File: src/rtl/multicycle_ctrl_pkg.sv
`default_nettype none
// ============================================================================
// Module      : multicycle_ctrl_pkg
// Description : Shared encodings for the multi-cycle control FSM: state
//               codes, instruction class codes, PC and writeback selects.
// Revision    : 1.0 - initial release
// ============================================================================
package multicycle_ctrl_pkg;

  // Controller states; values are visible on state_o
  typedef enum logic [2:0] {
    ST_FETCH  = 3'd0,
    ST_DECODE = 3'd1,
    ST_EXEC   = 3'd2,
    ST_MEM    = 3'd3,
    ST_WB     = 3'd4,
    ST_TRAP   = 3'd5
  } state_t;

  // Instruction class held in the class register after DECODE
  typedef enum logic [2:0] {
    CLS_NONE   = 3'd0,
    CLS_R      = 3'd1,
    CLS_I      = 3'd2,
    CLS_LOAD   = 3'd3,
    CLS_STORE  = 3'd4,
    CLS_BRANCH = 3'd5,
    CLS_JAL    = 3'd6,
    CLS_JALR   = 3'd7
  } class_t;

  // PC source selects
  localparam logic [1:0] c_PC_SEL_PLUS4  = 2'd0;
  localparam logic [1:0] c_PC_SEL_TARGET = 2'd1;
  localparam logic [1:0] c_PC_SEL_JALR   = 2'd2;

  // Register writeback selects
  localparam logic [1:0] c_WB_SEL_ALU  = 2'd0;
  localparam logic [1:0] c_WB_SEL_LOAD = 2'd1;
  localparam logic [1:0] c_WB_SEL_PC4  = 2'd2;

endpackage
`default_nettype wire

File: src/rtl/ctrl_class_enc.sv
`default_nettype none
// ============================================================================
// Module      : ctrl_class_enc
// Description : Priority encoder from the type decoder's class flags to a
//               3-bit class code. Priority: jalr > jal > branch > store >
//               load > i_type > r_type; no flag yields CLS_NONE.
// Revision    : 1.0 - initial release
// ============================================================================
module ctrl_class_enc
  import multicycle_ctrl_pkg::*;
(
  input  logic   i_r_type,
  input  logic   i_i_type,
  input  logic   i_load,
  input  logic   i_store,
  input  logic   i_branch,
  input  logic   i_jal,
  input  logic   i_jalr,
  output class_t o_cls
);

  // Highest-priority set flag wins so a malformed multi-hot vector still decodes deterministically
  always_comb begin
    o_cls = CLS_NONE;
    if (i_jalr)        o_cls = CLS_JALR;
    else if (i_jal)    o_cls = CLS_JAL;
    else if (i_branch) o_cls = CLS_BRANCH;
    else if (i_store)  o_cls = CLS_STORE;
    else if (i_load)   o_cls = CLS_LOAD;
    else if (i_i_type) o_cls = CLS_I;
    else if (i_r_type) o_cls = CLS_R;
  end

endmodule
`default_nettype wire

File: src/rtl/multicycle_ctrl.sv
`default_nettype none
// ============================================================================
// Module      : multicycle_ctrl
// Description : Multi-cycle RISC-V control FSM. Sequences each instruction
//               through FETCH, DECODE, EXEC, MEM and WB and drives the
//               register/memory/PC enables, selects and memory handshake.
//               Build option ILLEGAL_TRAP_EN: when defined, an instruction
//               with no class flag enters TRAP and raises illegal_insn until
//               reset; when undefined it retires as a NOP.
// Revision    : 1.0 - initial release
// ============================================================================
module multicycle_ctrl
  import multicycle_ctrl_pkg::*;
(
  input  logic       clk,
  input  logic       rst,
  input  logic       r_type,
  input  logic       i_type,
  input  logic       load,
  input  logic       store,
  input  logic       branch,
  input  logic       jal,
  input  logic       jalr,
  input  logic       branch_taken,
  input  logic       mem_ready,
  output logic       mem_req,
  output logic       mem_we,
  output logic       mem_is_instr,
  output logic       ir_we,
  output logic       pc_we,
  output logic [1:0] pc_sel,
  output logic       alu_src_b,
  output logic       reg_we,
  output logic [1:0] wb_sel,
  output logic       illegal_insn,
  output logic [2:0] state_o
);

  state_t     r_state;
  state_t     w_state_nxt;
  class_t     r_cls;
  class_t     w_cls_dec;

  logic       w_mem_req;
  logic       w_mem_we;
  logic       w_mem_is_instr;
  logic       w_ir_we;
  logic       w_pc_we;
  logic [1:0] w_pc_sel;
  logic       w_alu_src_b;
  logic       w_reg_we;
  logic [1:0] w_wb_sel;

  // Class flags are only looked at through this encoder, and only in DECODE
  ctrl_class_enc u_class_enc (
    .i_r_type (r_type),
    .i_i_type (i_type),
    .i_load   (load),
    .i_store  (store),
    .i_branch (branch),
    .i_jal    (jal),
    .i_jalr   (jalr),
    .o_cls    (w_cls_dec)
  );

  // State register and class register; class is captured once per instruction in DECODE
  always_ff @(posedge clk) begin
    if (rst) begin
      r_state <= ST_FETCH;
      r_cls   <= CLS_NONE;
    end else begin
      r_state <= w_state_nxt;
      if (r_state == ST_DECODE) begin
        r_cls <= w_cls_dec;
      end
    end
  end

  // Next-state and per-state control outputs
  always_comb begin
    w_state_nxt    = r_state;
    w_mem_req      = 1'b0;
    w_mem_we       = 1'b0;
    w_mem_is_instr = 1'b0;
    w_ir_we        = 1'b0;
    w_pc_we        = 1'b0;
    w_pc_sel       = c_PC_SEL_PLUS4;
    w_alu_src_b    = 1'b0;
    w_reg_we       = 1'b0;
    w_wb_sel       = c_WB_SEL_ALU;

    case (r_state)
      ST_FETCH: begin
        w_mem_req      = 1'b1;
        w_mem_is_instr = 1'b1;
        if (mem_ready) begin
          w_ir_we     = 1'b1;
          w_state_nxt = ST_DECODE;
        end
      end

      ST_DECODE: begin
        if (w_cls_dec == CLS_NONE) begin
`ifdef ILLEGAL_TRAP_EN
          w_state_nxt = ST_TRAP;
`else
          // No-flag instruction skips EXEC and retires from WB as a NOP
          w_state_nxt = ST_WB;
`endif
        end else begin
          w_state_nxt = ST_EXEC;
        end
      end

      ST_EXEC: begin
        w_alu_src_b = (r_cls != CLS_R) && (r_cls != CLS_BRANCH);
        case (r_cls)
          CLS_BRANCH: begin
            w_pc_we     = 1'b1;
            w_pc_sel    = branch_taken ? c_PC_SEL_TARGET : c_PC_SEL_PLUS4;
            w_state_nxt = ST_FETCH;
          end
          CLS_LOAD,
          CLS_STORE:  w_state_nxt = ST_MEM;
          default:    w_state_nxt = ST_WB;
        endcase
      end

      ST_MEM: begin
        // Request and write qualifier are held steady for the whole wait
        w_mem_req = 1'b1;
        w_mem_we  = (r_cls == CLS_STORE);
        if (mem_ready) begin
          if (r_cls == CLS_STORE) begin
            w_pc_we     = 1'b1;
            w_state_nxt = ST_FETCH;
          end else begin
            w_state_nxt = ST_WB;
          end
        end
      end

      ST_WB: begin
        w_pc_we     = 1'b1;
        w_reg_we    = (r_cls != CLS_NONE);
        w_state_nxt = ST_FETCH;
        case (r_cls)
          CLS_LOAD: w_wb_sel = c_WB_SEL_LOAD;
          CLS_JAL: begin
            w_wb_sel = c_WB_SEL_PC4;
            w_pc_sel = c_PC_SEL_TARGET;
          end
          CLS_JALR: begin
            w_wb_sel = c_WB_SEL_PC4;
            w_pc_sel = c_PC_SEL_JALR;
          end
          default: ;
        endcase
      end

      ST_TRAP: begin
`ifdef ILLEGAL_TRAP_EN
        w_state_nxt = ST_TRAP;
`else
        w_state_nxt = ST_FETCH;
`endif
      end

      default: w_state_nxt = ST_FETCH;
    endcase
  end

  // Every output is forced low while reset is asserted, dropping any pending request
  assign mem_req      = w_mem_req & ~rst;
  assign mem_we       = w_mem_we & ~rst;
  assign mem_is_instr = w_mem_is_instr & ~rst;
  assign ir_we        = w_ir_we & ~rst;
  assign pc_we        = w_pc_we & ~rst;
  assign pc_sel       = rst ? 2'd0 : w_pc_sel;
  assign alu_src_b    = w_alu_src_b & ~rst;
  assign reg_we       = w_reg_we & ~rst;
  assign wb_sel       = rst ? 2'd0 : w_wb_sel;
  assign state_o      = rst ? 3'd0 : r_state;

`ifdef ILLEGAL_TRAP_EN
  assign illegal_insn = (r_state == ST_TRAP) & ~rst;
`else
  assign illegal_insn = 1'b0;
`endif

endmodule
`default_nettype wire

File: config.mk
export PLATFORM = asap7
export DESIGN_NAME = multicycle_ctrl
export DESIGN_NICKNAME = d
export VERILOG_FILES = /design/src/rtl/multicycle_ctrl_pkg.sv /design/src/rtl/ctrl_class_enc.sv /design/src/rtl/multicycle_ctrl.sv
export SDC_FILE = /design/constraint.sdc
export NUM_CORES = 1
export LEC_CHECK = 0
export BUFFER_PORTS_ARGS = -buffer_cell BUFx2_ASAP7_75t_R
export CORE_AREA = 1 1 5.6 5.8
export CORNER = TC
export CTS_CLUSTER_SIZE = 40
export DETAILED_ROUTE_END_ITERATION = 6
export DIE_AREA = 0 0 6.6 6.8
export PLACE_DENSITY = 0.69
export SLEW_MARGIN = 20
export SYNTH_ARGS = -nofsm -noshare
export SYNTH_HDL_FRONTEND = slang
export SYNTH_SLANG_ARGS = --single-unit
File: constraint.sdc
# times in ps, capacitances in fF
create_clock -name clk -period 274 [get_ports clk]
set_input_delay 82.2 -clock clk [delete_from_list [all_inputs] [get_ports clk]]
set_output_delay 82.2 -clock clk [all_outputs]
set_load 5 [all_outputs]
File: asap7_excerpts/config.mk
# From asap7/config.mk (excerpt)
# A value set with ?= is a default, which the design's own settings replace.
export DONT_USE_CELLS          = *x1p*_ASAP7* *xp*_ASAP7*
export DONT_USE_CELLS          += SDF* ICG*
export IO_PLACER_H             ?= M4
export IO_PLACER_V             ?= M5
export PLACE_DENSITY ?= 0.60
export MIN_ROUTING_LAYER       ?= M2
export MIN_CLK_ROUTING_LAYER   ?= M4
export MAX_ROUTING_LAYER       ?= M7
File: asap7_excerpts/tech.lef
# From asap7/lef/asap7_tech_1x_201209.lef (excerpt)
LAYER M2
  TYPE ROUTING ;
  DIRECTION HORIZONTAL ;
  WIDTH 0.018 ;
  PITCH 0.045 0.036 ;
END M2
LAYER M3
  TYPE ROUTING ;
  DIRECTION VERTICAL ;
  PITCH 0.036 ;
  WIDTH 0.018 ;
END M3
LAYER M4
  TYPE ROUTING ;
  DIRECTION HORIZONTAL ;
  PITCH 0.048 ;
  WIDTH 0.024 ;
END M4
LAYER M5
  TYPE ROUTING ;
  DIRECTION VERTICAL ;
  PITCH 0.048 ;
  WIDTH 0.024 ;
END M5
LAYER M6
  TYPE ROUTING ;
  DIRECTION HORIZONTAL ;
  PITCH 0.064 ;
  WIDTH 0.032 ;
END M6
LAYER M7
  TYPE ROUTING ;
  DIRECTION VERTICAL ;
  PITCH 0.064 ;
  WIDTH 0.032 ;
  TYPE ROUTING ;
  DIRECTION VERTICAL ;
END M7
# From asap7/lef/asap7sc7p5t_28_R_1x_220121a.lef (excerpt)
SITE asap7sc7p5t
  CLASS CORE ;
  SIZE 0.054 BY 0.270 ;
END asap7sc7p5t
File: asap7_excerpts/setRC.tcl
# From asap7/setRC.tcl (excerpt)
# Resistance in kohm and capacitance in fF, per um of wire. Final timing uses extracted values instead.
set_layer_rc -layer M2 -resistance 4.62311E-02 -capacitance 1.84542E-01
set_layer_rc -layer M3 -resistance 3.63251E-02 -capacitance 1.53955E-01
set_layer_rc -layer M4 -resistance 2.03083E-02 -capacitance 1.89434E-01
set_layer_rc -layer M5 -resistance 1.93005E-02 -capacitance 1.71593E-01
set_layer_rc -layer M6 -resistance 1.18619E-02 -capacitance 1.76146E-01
set_layer_rc -layer M7 -resistance 1.25311E-02 -capacitance 1.47030E-01
set_wire_rc -signal -resistance 3.23151E-02 -capacitance 1.73323E-01
set_wire_rc -clock -resistance 5.13971E-02 -capacitance 1.44549E-01
File: asap7_excerpts/cells.lib
/* Excerpt of the cell library that the flow read, with its values unchanged. Cells: for some kinds
   of gate, the type with the most instances after synthesis (run 1). It also covers part of the
   worst setup path after synthesis (run 1). Delay tables are given for some arcs of that path.
   Further tables are examples, with their first few index points only. Units and nominal
   conditions, the same in each file, are given once. Other cells, attributes and tables are
   omitted. */
/* asap7/lib/NLDM/asap7sc7p5t_INVBUF_RVT_TT_nldm_220122.lib.gz */
library (asap7sc7p5t_INVBUF_RVT_TT_nldm_211120) {
  delay_model : table_lookup;
  capacitive_load_unit (1,ff);
  leakage_power_unit : "1pW";
  time_unit : "1ps";
  voltage_unit : "1V";
  input_threshold_pct_fall : 50;
  input_threshold_pct_rise : 50;
  nom_temperature : 25;
  nom_voltage : 0.7;
  output_threshold_pct_fall : 50;
  output_threshold_pct_rise : 50;
  slew_lower_threshold_pct_fall : 10;
  slew_lower_threshold_pct_rise : 10;
  slew_upper_threshold_pct_fall : 90;
  slew_upper_threshold_pct_rise : 90;
  operating_conditions (PVT_0P7V_25C) {
    process : 1;
    temperature : 25;
    voltage : 0.7;
  }
  lu_table_template (delay_template_7x7_x1) {
    variable_1 : input_net_transition;
    variable_2 : total_output_net_capacitance;
  }
  cell (INVx1_ASAP7_75t_R) {
    area : 0.04374;
    leakage_power () {
      value : 51.1588;
    }
    pin (Y) {
      direction : output;
      function : "!A";
      timing () {
        related_pin : "A";
        timing_sense : negative_unate;
        timing_type : combinational;
        cell_fall (delay_template_7x7_x1) {
          index_1 ("5, 10, 20, 40, 80, 160, 320");
          index_2 ("0.72, 1.44, 2.88, 5.76, 11.52, 23.04, 46.08");
          values ( \
            "6.00518, 8.39622, 13.0781, 22.4237, 41.1426, 78.379, 153.031", \
            "7.71302, 10.1596, 14.8368, 24.1492, 42.761, 80.0613, 154.617", \
            "10.1061, 13.3743, 18.4017, 27.697, 46.399, 83.5346, 158.105", \
            "13.269, 17.8226, 24.5832, 35.049, 53.655, 90.7296, 165.181", \
            "17.3575, 23.7179, 33.1966, 47.1425, 68.0362, 105.158, 179.514", \
            "22.5185, 31.2389, 44.3655, 63.7283, 92.1292, 134.491, 208.906", \
            "28.6074, 40.4989, 58.5851, 85.3283, 124.678, 182.428, 267.697" \
          );
        }
      }
    }
    pin (A) {
      direction : input;
      capacitance : 0.619928;
      rise_capacitance : 0.619928;
      fall_capacitance : 0.619647;
    }
  }
}
/* asap7/lib/NLDM/asap7sc7p5t_SEQ_RVT_TT_nldm_220123.lib */
library (asap7sc7p5t_SEQ_RVT_TT_nldm_220123) {
  lu_table_template (delay_template_7x7) {
    variable_1 : input_net_transition;
    variable_2 : total_output_net_capacitance;
  }
  power_lut_template (passive_power_template_7x1) {
    variable_1 : input_transition_time;
  }
  cell (DFFHQNx1_ASAP7_75t_R) {
    area : 0.2916;
    leakage_power () {
      value : 229.737;
    }
    pin (QN) {
      direction : output;
      function : "IQN";
      timing () {
        related_pin : "CLK";
        timing_sense : non_unate;
        timing_type : rising_edge;
        cell_rise (delay_template_7x7) {
          index_1 ("5, 10, 20, 40, 80, 160, 320");
          index_2 ("0.72, 1.44, 2.88, 5.76, 11.52, 23.04, 46.08");
          values ( \
            "46.8856, 51.7585, 59.6949, 73.0025, 96.6372, 142.289, 233.065", \
            "48.6113, 53.4897, 61.4278, 74.7336, 98.3684, 144.016, 234.801", \
            "51.8696, 56.7494, 64.6866, 77.9935, 101.628, 147.28, 238.056", \
            "57.2704, 62.1524, 70.0953, 83.3979, 107.046, 152.682, 243.462", \
            "64.7174, 69.5804, 77.5282, 90.8352, 114.478, 160.117, 250.894", \
            "74.8327, 79.7006, 87.6505, 100.964, 124.6, 170.263, 261.046", \
            "88.0252, 92.9301, 100.866, 114.184, 137.832, 183.475, 274.383" \
          );
        }
      }
    }
    pin (CLK) {
      direction : input;
      capacitance : 0.474736;
      rise_capacitance : 0.474467;
      fall_capacitance : 0.474736;
      internal_power () {
        when : "(!D * !QN)";
        fall_power (passive_power_template_7x1) {
          index_1 ("5, 10");
          values ( \
            "0.573837, 0.570405" \
          );
        }
      }
    }
    pin (D) {
      direction : input;
      capacitance : 0.558822;
      rise_capacitance : 0.558822;
      fall_capacitance : 0.555706;
    }
    ff (IQN,IQNN) {
      clocked_on : "CLK";
      next_state : "!D";
    }
  }
}
/* asap7/lib/NLDM/asap7sc7p5t_SIMPLE_RVT_TT_nldm_211120.lib.gz */
library (asap7sc7p5t_SIMPLE_RVT_TT_nldm_211120) {
  lu_table_template (delay_template_7x7_x1) {
    variable_1 : input_net_transition;
    variable_2 : total_output_net_capacitance;
  }
  cell (NOR2x1_ASAP7_75t_R) {
    area : 0.08748;
    leakage_power () {
      value : 82.0628;
    }
    pin (Y) {
      direction : output;
      function : "(!A * !B)";
    }
    pin (A) {
      direction : input;
      capacitance : 1.00136;
      rise_capacitance : 0.963743;
      fall_capacitance : 1.00136;
    }
    pin (B) {
      direction : input;
      capacitance : 1.01718;
      rise_capacitance : 1.01718;
      fall_capacitance : 1.01471;
    }
  }
  cell (OR3x1_ASAP7_75t_R) {
    area : 0.08748;
    leakage_power () {
      value : 98.7865;
    }
    pin (Y) {
      direction : output;
      function : "(A) + (B) + (C)";
      timing () {
        related_pin : "A";
        timing_sense : positive_unate;
        timing_type : combinational;
        cell_fall (delay_template_7x7_x1) {
          index_1 ("5, 10, 20, 40, 80, 160, 320");
          index_2 ("0.72, 1.44, 2.88, 5.76, 11.52, 23.04, 46.08");
          values ( \
            "25.7458, 29.3404, 35.2803, 45.5561, 64.7056, 102.143, 176.808", \
            "26.7856, 30.3813, 36.3023, 46.604, 65.7187, 103.179, 177.828", \
            "29.6559, 33.2429, 39.1567, 49.4658, 68.614, 106.062, 180.722", \
            "35.1281, 38.7962, 44.7739, 55.0552, 74.2353, 111.694, 186.353", \
            "43.2963, 47.0516, 53.1983, 63.8639, 83.2008, 120.714, 195.362", \
            "55.0486, 59.0514, 65.3853, 75.8466, 95.5756, 133.269, 208.129", \
            "72.1277, 76.5694, 83.3569, 94.335, 113.851, 151.605, 226.904" \
          );
        }
      }
    }
    pin (A) {
      direction : input;
      capacitance : 0.591509;
      rise_capacitance : 0.591509;
      fall_capacitance : 0.589412;
    }
    pin (B) {
      direction : input;
      capacitance : 0.553062;
      rise_capacitance : 0.541743;
      fall_capacitance : 0.553062;
    }
    pin (C) {
      direction : input;
      capacitance : 0.553348;
      rise_capacitance : 0.540973;
      fall_capacitance : 0.553348;
    }
  }
}
### The excerpt's cells in the synthesized netlist (run 1)

Instances and area
* INVx1: count 13, area 0.569 µm²
* NOR2x1: count 12, area 1.050 µm²
* OR3x1: count 9, area 0.787 µm²
* DFFHQNx1: count 6, area 1.750 µm²
* other types (19): count 43, area 4.214 µm²
* all cells: count 83, area 8.369 µm²

### Cell delays on the worst setup path before layout (run 1)

Ideal clock, no wire load.

* path type: register to output
* launch clock arrival: 0.0 ps

Arcs
* DFFHQNx1: timing arc CLK->QN, transitions rise->rise, input transition 0.0 ps, fanout 7, output load 4.44 fF, arc delay 65.2 ps, arrival at the output 65.2 ps
* INVx1: timing arc A->Y, transitions rise->fall, input transition 49.9 ps, fanout 4, output load 2.56 fF, arc delay 25.1 ps, arrival at the output 90.2 ps
* OR3x1: timing arc A->Y, transitions fall->fall, input transition 28.2 ps, fanout 2, output load 1.14 fF, arc delay 34.0 ps, arrival at the output 124.2 ps
* OR4x1: timing arc D->Y, transitions fall->fall, input transition 15.4 ps, fanout 1, output load 0.54 fF, arc delay 37.7 ps, arrival at the output 161.9 ps
* AND3x1: timing arc C->Y, transitions fall->fall, input transition 12.8 ps, fanout 1, output load 1.01 fF, arc delay 19.1 ps, arrival at the output 181.0 ps
* NOR2x1: timing arc B->Y, transitions fall->rise, input transition 10.2 ps, fanout 1, output load 5.00 fF, arc delay 26.7 ps, arrival at the output 207.7 ps

* data arrival time: 207.7 ps
* data required time: 191.8 ps
* slack: -15.9 ps

==> qor.yml, run 1 <==
logic_synthesis:
  netlist.area_leader.share_pct: 20.9
  async_reset_ff_share_pct: 0
  ys_seq_elements: 6
  ys_types: 23
  synth.avg_cell_area_um2: 0.101
  synth_compound_gate_area_share_pct: 24.0
  synth-main-ff-cell: "DFFHQNx1"
  synth-adder-area-share_pct: 0
  yosysSeqAreaShare_pct: 20.9
  synth_simple_gate_area_share_pct: 40.6
  synthTopCellsByCount: "INVx1, NOR2x1, OR3x1"
  syn_inst: 83
  synth_comb_area_leader: "simple AND/OR/NAND/NOR gates"
  syn_nets: 94
  synth_area_um2: 8.37
  synth_top_area_cell: "DFFHQNx1"
  ys.warnings.count: 1
  synthXorXnorAreaFrac_pct: 0
  synth_area_leaders: "DFFHQNx1, NOR2x1, OR3x1, OA211x2, INVx1"
  yosysMostFrequentCell: "INVx1"
placed_design:
  dp_hpwl_um: 162
  pre_cts_ws_ps: -30.7
  gp_congestion: 0.475
  io_buffer_count: 24
  placed_cells: 156
critical_path:
  cp_cell_sequence: "INVx2 > OR3x1 > OR3x1 > OA21x2 > NOR2x2 > BUFx6f"
  cp.required_ps: 192
  cp-start-kind: "flip-flop"
  reg2regPathDepth: 5
  crit_path_frequent_cell: "OR3x1"
  crit_path_max_fanout: 4
  worstSetupPathType: "reg -> out"
  cpPeakStageDelay_ps: 68
  critical_path.slowest_cell: "DFFHQNx1"
  crit_arrival_ps: 241
  end_kind: "primary output"
cts:
  path_clk_slew_ps: 13
  cts_root_buf: "BUFx2"
  clock_sink_count: 6
  clkLatencyLatePin_ps: 36
  cts_max_level: 1
  cts_tree: "built"
  cts_buffers: 3
  cts_buffer_depth: 2
flow_run:
  max_cap_viol_count: 0
floorplanning:
  fp.dieH_um: 6.80
  dieWidth_um: 6.60
  die_area_um2: 44.9
  start_util_pct: 40.2
  core-area_um2: 20.8
  io_pins: 26
  num_rows: 17
finish:
  drive_gt1_share_pct: 59.2
  area_growth_pct: 69.0
  finalNonFillerCells: 164
  fin_util_pct: 67.9
  final_net_count: 143
  antennaDiodeCount: 0
sta:
  worst_slack_ps: -49.0
  worst_pin_slew_ps: 51.1
  hold_violations: 0
  fin_skew_ps: 2.29
  fmax_mhz: 3100
  maxSlewViolCount: 0
  max_slew_margin_pct: 84.0
  rsz0062_at_grt: "yes"
  period_needed_ps: 323
  finalCritPeriodShare_pct: 118
  setup_viol: 11
power_and_ir_drop:
  ir_drop_uv: 2460
  p_total_mw: 0.0973
  leakage_nw: 16.0
  powerDensity_nw_per_um2: 6880
hold_path:
  hold_depth: 2
  hold_class: "reg -> reg"
grt:
  grt_pass1_vias: 850
  grt_pass1_wl_um: 325
  grt_max_degree: 11
  grt_use_total_pct: 5.87
  gr-total-overflow: 0
drt:
  vias: 860
  avgRoutedWirePerCell_um: 1.16
  drt-initial-drc-count: 9
  first_pass_iters: 2
  drt_wl_total_um: 190
  drt-vias-per-instance: 5.24
  route.detailed.drc: 0
  ant_nets: 0
status:
  status: "complete, but fails checks"
  violations: "setup timing"
routing by layer:
metal	GRT usage (%)	vias to the layer above	wire length [µm]
M2	10.4	419	67
M1	-	372	-
M4	1.72	12	22
M6	0	0	0
M3	12.5	57	90
M5	4.12	0	9
M7	0	-	0
cells by family after synthesis:
| group | Yosys count |
|---|---|
| AOI/OAI and AO/OA | 18 |
| buffers and inverters | 20 |
| DFF | 6 |
| other | 1 |
| and+or+nand+nor | 38 |
registers in the layout, summed over array words and instances (netlist names):
register,flops
r_cls,3
r_state,3
cell usage in the layout, fill, tap and decap left out, drive strengths merged:
cell type  instances
DFFHQN             6
OR3                9
OR4                4
OA21               4
OA22               1
NOR2              12
AND3               6
AND2               1
BUF               51
AOI21              1
AO32               1
AOI211             1
OA211              6
AO21               4
INV               16
OR2                2
NAND2              4
TIELO              1
cell type report:
type	count	area [µm²]
timing repair buffer	48	4.51
sequential	6	1.75
fill	115	6.68
tie	1	0.0437
tap	34	0.991
inverter	16	0.802
multi-input combinational	56	5.83
clock buffer	3	0.219
power breakdown:
part / switching, mW / internal [mW]
combinational: 0.0214 / 0.0246
sequential: 0.00219 / 0.0290
clock: 0.00910 / 0.0111
total: 0.0327 / 0.0646
worst paths after layout:
path                    from        end  slack [ps]
hold / removal      r_cls[1]   r_cls[1]          81
setup reg to reg  r_state[0]   r_cls[1]          33
hold reg to reg     r_cls[1]   r_cls[1]          81
setup / recovery  r_state[0]  pc_sel[0]         -49
through the flow:
stage | instance area, µm² | hold WS [ps] | TNS [ps]
CTS | 13.8 | 82.2 | -373
floorplan | 8.56 | 97.4 | -20.0
detailed placement | 12.6 | 82.0 | -119
global route | 14.1 | 83.3 | -449
global placement | 12.6 | 81.7 | -112
finish | 14.1 | 81.1 | -366
critical path: cells and delay by family (launching register included):
kind | cells | cell delay (ps)
AOI/OAI and AO/OA | 1 | 29
DFF | 1 | 68
and+or+nand+nor | 3 | 74
buffers and inverters | 2 | 33
timing repair:
| item | 4_1_cts | 5_1_grt |
|---|---|---|
| setup endpoints to repair | 11 | 13 |
| resized for setup | 23 | 6 |
| pin swaps | 12 | 4 |
| hold buffers | 0 | 0 |
| gates cloned | 0 | 0 |
| setup buffers | 6 | 0 |
Note: power is estimated with default switching activity, not from simulation.
==> run 2: changes to the inputs <==
Settings changed: CORE_AREA 1 1 5.6 5.8 to 1 1 5.2 5.4, DIE_AREA 0 0 6.6 6.8 to 0 0 6.2 6.4, PLACE_DENSITY 0.69 to 0.78.
Clock period 274 ps to 385 ps, I/O delays scaled along.
==> run 2 against run 1 <==
The run now ends clean. Die area shrank 12%. Global-route usage shrank 0.091 points. Register-to-register slack gained 130 ps. Sequential cell count is the same. Final cell count shrank 12%. Sequential share of layout area grew 3.0 points. Routed wire length shrank 9.5%. Critical path type unchanged.
==> qor.yml, run 2 (synthesis gave the netlist of run 1 again) <==
status:
  status: "complete, no violations"
drt:
  first_pass_iters: 3  # +1
  drt_wl_total_um: 172  # -9.5%
  ant_nets: 0  # unchanged
  avgRoutedWirePerCell_um: 1.19  # +3.1%
  vias: 778  # -9.5%
  drt-vias-per-instance: 5.40  # +3.0%
  route.detailed.drc: 0  # unchanged
  drt-initial-drc-count: 10  # +1
flow_run:
  max_cap_viol_count: 0  # unchanged
sta:
  finalCritPeriodShare_pct: 96.5
  fin_skew_ps: 2.09  # -0.194 ps
  maxSlewViolCount: 0  # unchanged
  worst_slack_ps: 13.3  # +62.4 ps
  max_slew_margin_pct: 81.0  # -3.0 points
  setup_tns_ps: 0  # +366 ps
  fin_hold_ws_ps: 81.7  # +0.598 ps
  worst_pin_slew_ps: 60.9  # +9.72 ps
  setup_viol: 0  # -11
  hold_violations: 0  # unchanged
  period_needed_ps: 372
  rsz0062_at_grt: "no"
  fmax_mhz: 2690
critical_path:
  cp-start-kind: "flip-flop"
  cp.required_ps: 270  # +78 ps
  critical_path.slowest_cell: "DFFHQNx1"
  worstSetupPathType: "reg -> out"
  cp-startpoint: "r_state[0]"
  crit_path_max_fanout: 4  # unchanged
  r2r-start: "r_state[1]"
  cpLargestDelayFamily: "simple AND/OR/NAND/NOR gates"
  crit_arrival_ps: 256  # +15 ps
  end_kind: "primary output"
  crit_path_frequent_cell: "OR3x1"
  cpPeakStageDelay_ps: 69  # about the same
  cp_cell_sequence: "INVx2 > OR3x1 > OR3x1 > OA21x2 > NOR2x1 > BUFx2"
  cp_num_buf_inv: 2  # unchanged
finish:
  final_net_count: 125  # -13%
  top_regs: "r_cls (3), r_state (3)"
  final_common_cell: "BUFx2"
  antennaDiodeCount: 0  # unchanged
  fin_util_pct: 63.4  # -4.5 points
  drive_gt1_share_pct: 45.5  # -14 points
  multi_input_area_um2: 5.41  # -7.2%
  fillCellCount: 122  # +6.1%
  final_cell_area_um2: 11.4  # -19%
  area_growth_pct: 36.1
  finalNonFillerCells: 144  # -12%
  most-common-layout-cells: "BUFx2, INVx1, NOR2x1, OR3x1"
  seqCellArea_um2: 1.75  # unchanged
cts:
  cts_buffer_depth: 2  # unchanged
  cts_setup_buffers: 0  # -6
  ctsHoldBuffers: 0  # unchanged
  cts_resized: 0  # -100%
  clock_sink_count: 6  # unchanged
  path_clk_slew_ps: 13  # about the same
  clkLatencyLatePin_ps: 36  # about the same
  cts_tree: "built"
  cts_root_buf: "BUFx2"
  cts_max_level: 1  # unchanged
  cts_buffers: 3  # unchanged
grt:
  grt_pass1_wl_um: 295  # -9.2%
  grt_pass1_vias: 767  # -9.8%
  grt_use_total_pct: 5.78  # -0.091 points
  grt_max_degree: 11  # unchanged
  gr-total-overflow: 0  # unchanged
power_and_ir_drop:
  power.share.switching_pct: 34.8  # +1.3 points
  combPwrFrac_pct: 38.7  # -8.5 points
  p_total_mw: 0.0597  # -39%
  powerDensity_nw_per_um2: 5240  # -24%
  seqPwrFrac_pct: 37.4  # +5.4 points
  power_switching_mw: 0.0208  # -36%
  power.internal_mw: 0.0389  # -40%
  leakage_nw: 10.4  # -35%
  ir_drop_uv: 1300  # -47%
  clock_power_share_pct: 23.9  # +3.2 points
placed_design:
  placed_cells: 141  # -9.6%
  dp_hpwl_um: 151  # -7.0%
  io_buffer_count: 24  # unchanged
  place_area_um2: 11.2  # -11%
  pre_cts_ws_ps: 13.4  # +44.2 ps
  gp_congestion: 0.477  # +0.40%
hold_path:
  hold_class: "reg -> reg"
  min_from: "r_cls[1]"
floorplanning:
  die_area_um2: 39.7  # -12%
  fp.dieH_um: 6.40  # -5.9%
  io_pins: 26  # unchanged
  dieWidth_um: 6.20  # -6.1%
  num_rows: 16  # -1
  start_util_pct: 46.6  # +6.4 points
  core-area_um2: 18.0  # -14%
run 2: cell count changes in the layout (fill, tap and decap cells not counted), sizes merged:
cell | previous run | this run
BUF | 51 | 33
run 2: power by group through the flow:
| stage | Sequential, mW | Clock [mW] | Combinational [mW] |
|---|---|---|---|
| global placement | 0.0228 | 0 | 0.0229 |
| floorplan | 0.0231 | 0 | 0.0171 |
| detailed placement | 0.0228 | 0 | 0.0230 |
| CTS | 0.0224 | 0.0144 | 0.0231 |
| global route | 0.0225 | 0.0150 | 0.0241 |
| finish | 0.0223 | 0.0142 | 0.0231 |
run 2: final timing paths:
kind                                  end  slack, ps  cells after the start
worst max-delay path            pc_sel[0]         13                      6
worst min-delay path             r_cls[1]         82                      2
worst min register to register   r_cls[1]         82                      2
worst max register to register   r_cls[1]        158                      4
run 2: cell type report:
cell class              count  area share, %
clock buffers               3           1.92
tie cells                   1          0.384
inverters                  16           6.66
repair buffers             30           20.0
multi-input cells          56           47.5
flip-flops and latches      6           15.4
well taps                  32           8.19
run 2: routing by layer:
layer	up-vias	GRT usage [%]	wire length [µm]
M1	336	-	-
M2	389	10.7	57
M3	46	11.6	81
M4	7	2.72	25
M5	0	3.35	6
M6	0	0	0
M7	-	0	0
run 2: worst reg2reg max path: stages, from the launching register on:
cell and delay (ps):
DFFHQNx1 73, INVx1 26, OR3x1 46, OR4x1 41, OA211x2 36
==> run 3: changes to the inputs <==
Settings changed: RECOVER_POWER from default to 100.
==> run 3 against run 2 <==
Critical path depth down 1. Critical endpoint is now ir_we. First-iteration DRC count is the same. Via count rose by 0.13%. Clock-buffer cell count unchanged. Maximum frequency down 0.76%.
==> qor.yml, run 3 (synthesis gave the netlist of run 1 again) <==
sta:
  hold_violations: 0  # unchanged
  worst_pin_slew_ps: 60.9  # unchanged
  fin_skew_ps: 2.09  # +0.0000200 ps
  period_needed_ps: 375  # +2.85 ps
  fmax_mhz: 2670  # -0.76%
  maxSlewViolCount: 0  # unchanged
  max_slew_margin_pct: 81.0  # unchanged
  finalCritPeriodShare_pct: 97.3  # +0.74 points
  setup_tns_ps: 0  # unchanged
  setup_viol: 0  # unchanged
  rsz0062_at_grt: "no"
placed_design:
  io_buffer_count: 24  # unchanged
  place_area_um2: 11.2  # unchanged
  dp_hpwl_um: 151  # unchanged
  gp_congestion: 0.477  # unchanged
finish:
  antennaDiodeCount: 0  # unchanged
  area_growth_pct: 35.5
  drive_gt1_share_pct: 45.5  # unchanged
  fillCellCount: 123  # +0.82%
  most-common-layout-cells: "BUFx2, INVx1, NOR2x1, OR3x1"
  final_cell_area_um2: 11.3  # -0.38%
  top_regs: "r_cls (3), r_state (3)"
  seqCellArea_um2: 1.75  # unchanged
  final_net_count: 125  # unchanged
  final_common_cell: "BUFx2"
  multi_input_area_um2: 5.41  # unchanged
critical_path:
  cpPeakStageDelay_ps: 35  # -34 ps
  crit_path_max_fanout: 10  # +6
  worstSetupPathType: "in -> out"
  cp.required_ps: 270  # about the same
  crit_path_frequent_cell: "BUFx2"
  end_kind: "primary output"
  cp-start-kind: "input port"
  critical_path.slowest_cell: "BUFx2"
  cp_cell_sequence: "BUFx2 > BUFx2 > INVx1 > AND3x1 > BUFx2"
  cpLargestDelayFamily: "buffers and inverters"
  crit_arrival_ps: 259  # +3 ps
  cp_num_buf_inv: 4  # +2
cts:
  cts_resized: 0  # unchanged
  cts_root_buf: "BUFx2"
  ctsHoldBuffers: 0  # unchanged
  cts_buffer_depth: 2  # unchanged
  clock_sink_count: 6  # unchanged
  clkLatencyLatePin_ps: 36  # about the same
  path_clk_slew_ps: 11  # -2 ps
  cts_max_level: 1  # unchanged
  cts_setup_buffers: 0  # unchanged
  cts_buffers: 3  # unchanged
  cts_tree: "built"
drt:
  avgRoutedWirePerCell_um: 1.19  # unchanged
  drt_wl_total_um: 172  # unchanged
  route.detailed.drc: 0  # unchanged
  drt-initial-drc-count: 10  # unchanged
  drt-vias-per-instance: 5.41  # +0.13%
  ant_nets: 0  # unchanged
  vias: 779  # +0.13%
  first_pass_iters: 3  # unchanged
flow_run:
  max_cap_viol_count: 0  # unchanged
grt:
  grt_max_degree: 11  # unchanged
  grt_pass1_vias: 767  # unchanged
  grt_pass1_wl_um: 295  # unchanged
  gr-total-overflow: 0  # unchanged
  grt_use_total_pct: 5.78  # unchanged
floorplanning:
  dieWidth_um: 6.20  # unchanged
  io_pins: 26  # unchanged
  die_area_um2: 39.7  # unchanged
  num_rows: 16  # unchanged
  core-area_um2: 18.0  # unchanged
  fp.dieH_um: 6.40  # unchanged
  start_util_pct: 46.6  # unchanged
power_and_ir_drop:
  p_total_mw: 0.0595  # -0.33%
  leakage_nw: 10.2  # -1.5%
  powerDensity_nw_per_um2: 5240  # about the same
  ir_drop_uv: 1300  # about the same
status:
  status: "complete, no violations"
hold_path:
  hold_class: "reg -> reg"
[run 3: cell count changes in the layout (fill, tap and decap cells not counted)]
cell,delta
BUFx3,-3
BUFx2,+3
[run 3: metrics by stage]
step,worst slack (ps),hold WS (ps),cells,utilization [%]
finish,10.5,81.7,144,63.1
global route,3.86,83.4,144,63.1
CTS,13.4,82.6,144,63.4
detailed placement,13.4,82.0,141,62.2
global placement,15.2,81.8,141,62.2
floorplan,33.6,97.1,83,-
[run 3: layout make-up]
type / instances / area share [%]
clock buffers: 3 / 1.93
inverters: 16 / 6.68
multi-input cells: 56 / 47.7
flip-flops and latches: 6 / 15.4
well taps: 32 / 8.23
tie cells: 1 / 0.386
repair buffers: 30 / 19.7
[run 3: worst register-to-register path: cells and delay by family, from the launching register on]
family / cells / stage delay [ps]
buffers and inverters: 1 / 38
DFF: 1 / 67
and+or+nand+nor: 2 / 84
AOI/OAI and AO/OA: 1 / 36
[run 3: path summary, 6_finish.rpt]
kind              startpoint        to  slack (ps)  cells past startpoint
setup / recovery         rst     ir_we          10                      5
hold / removal      r_cls[1]  r_cls[1]          82                      2
setup reg to reg  r_state[0]  r_cls[1]         153                      4
hold reg to reg     r_cls[1]  r_cls[1]          82                      2
[run 3: power breakdown]
part / total (mW) / internal, mW / switching, mW
clock network: 0.0142 / 0.00789 / 0.00635
registers: 0.0223 / 0.0206 / 0.00171
logic: 0.0229 / 0.0102 / 0.0127
[run 3: layer usage]
| layer | track usage, % | up-vias | wire, µm |
|---|---|---|---|
| M5 | 3.35 | 0 | 6 |
| M1 | - | 336 | - |
| M6 | 0 | 0 | 0 |
| M2 | 10.7 | 390 | 57 |
| M4 | 2.72 | 7 | 25 |
| M7 | 0 | - | 0 |
| M3 | 11.6 | 46 | 81 |
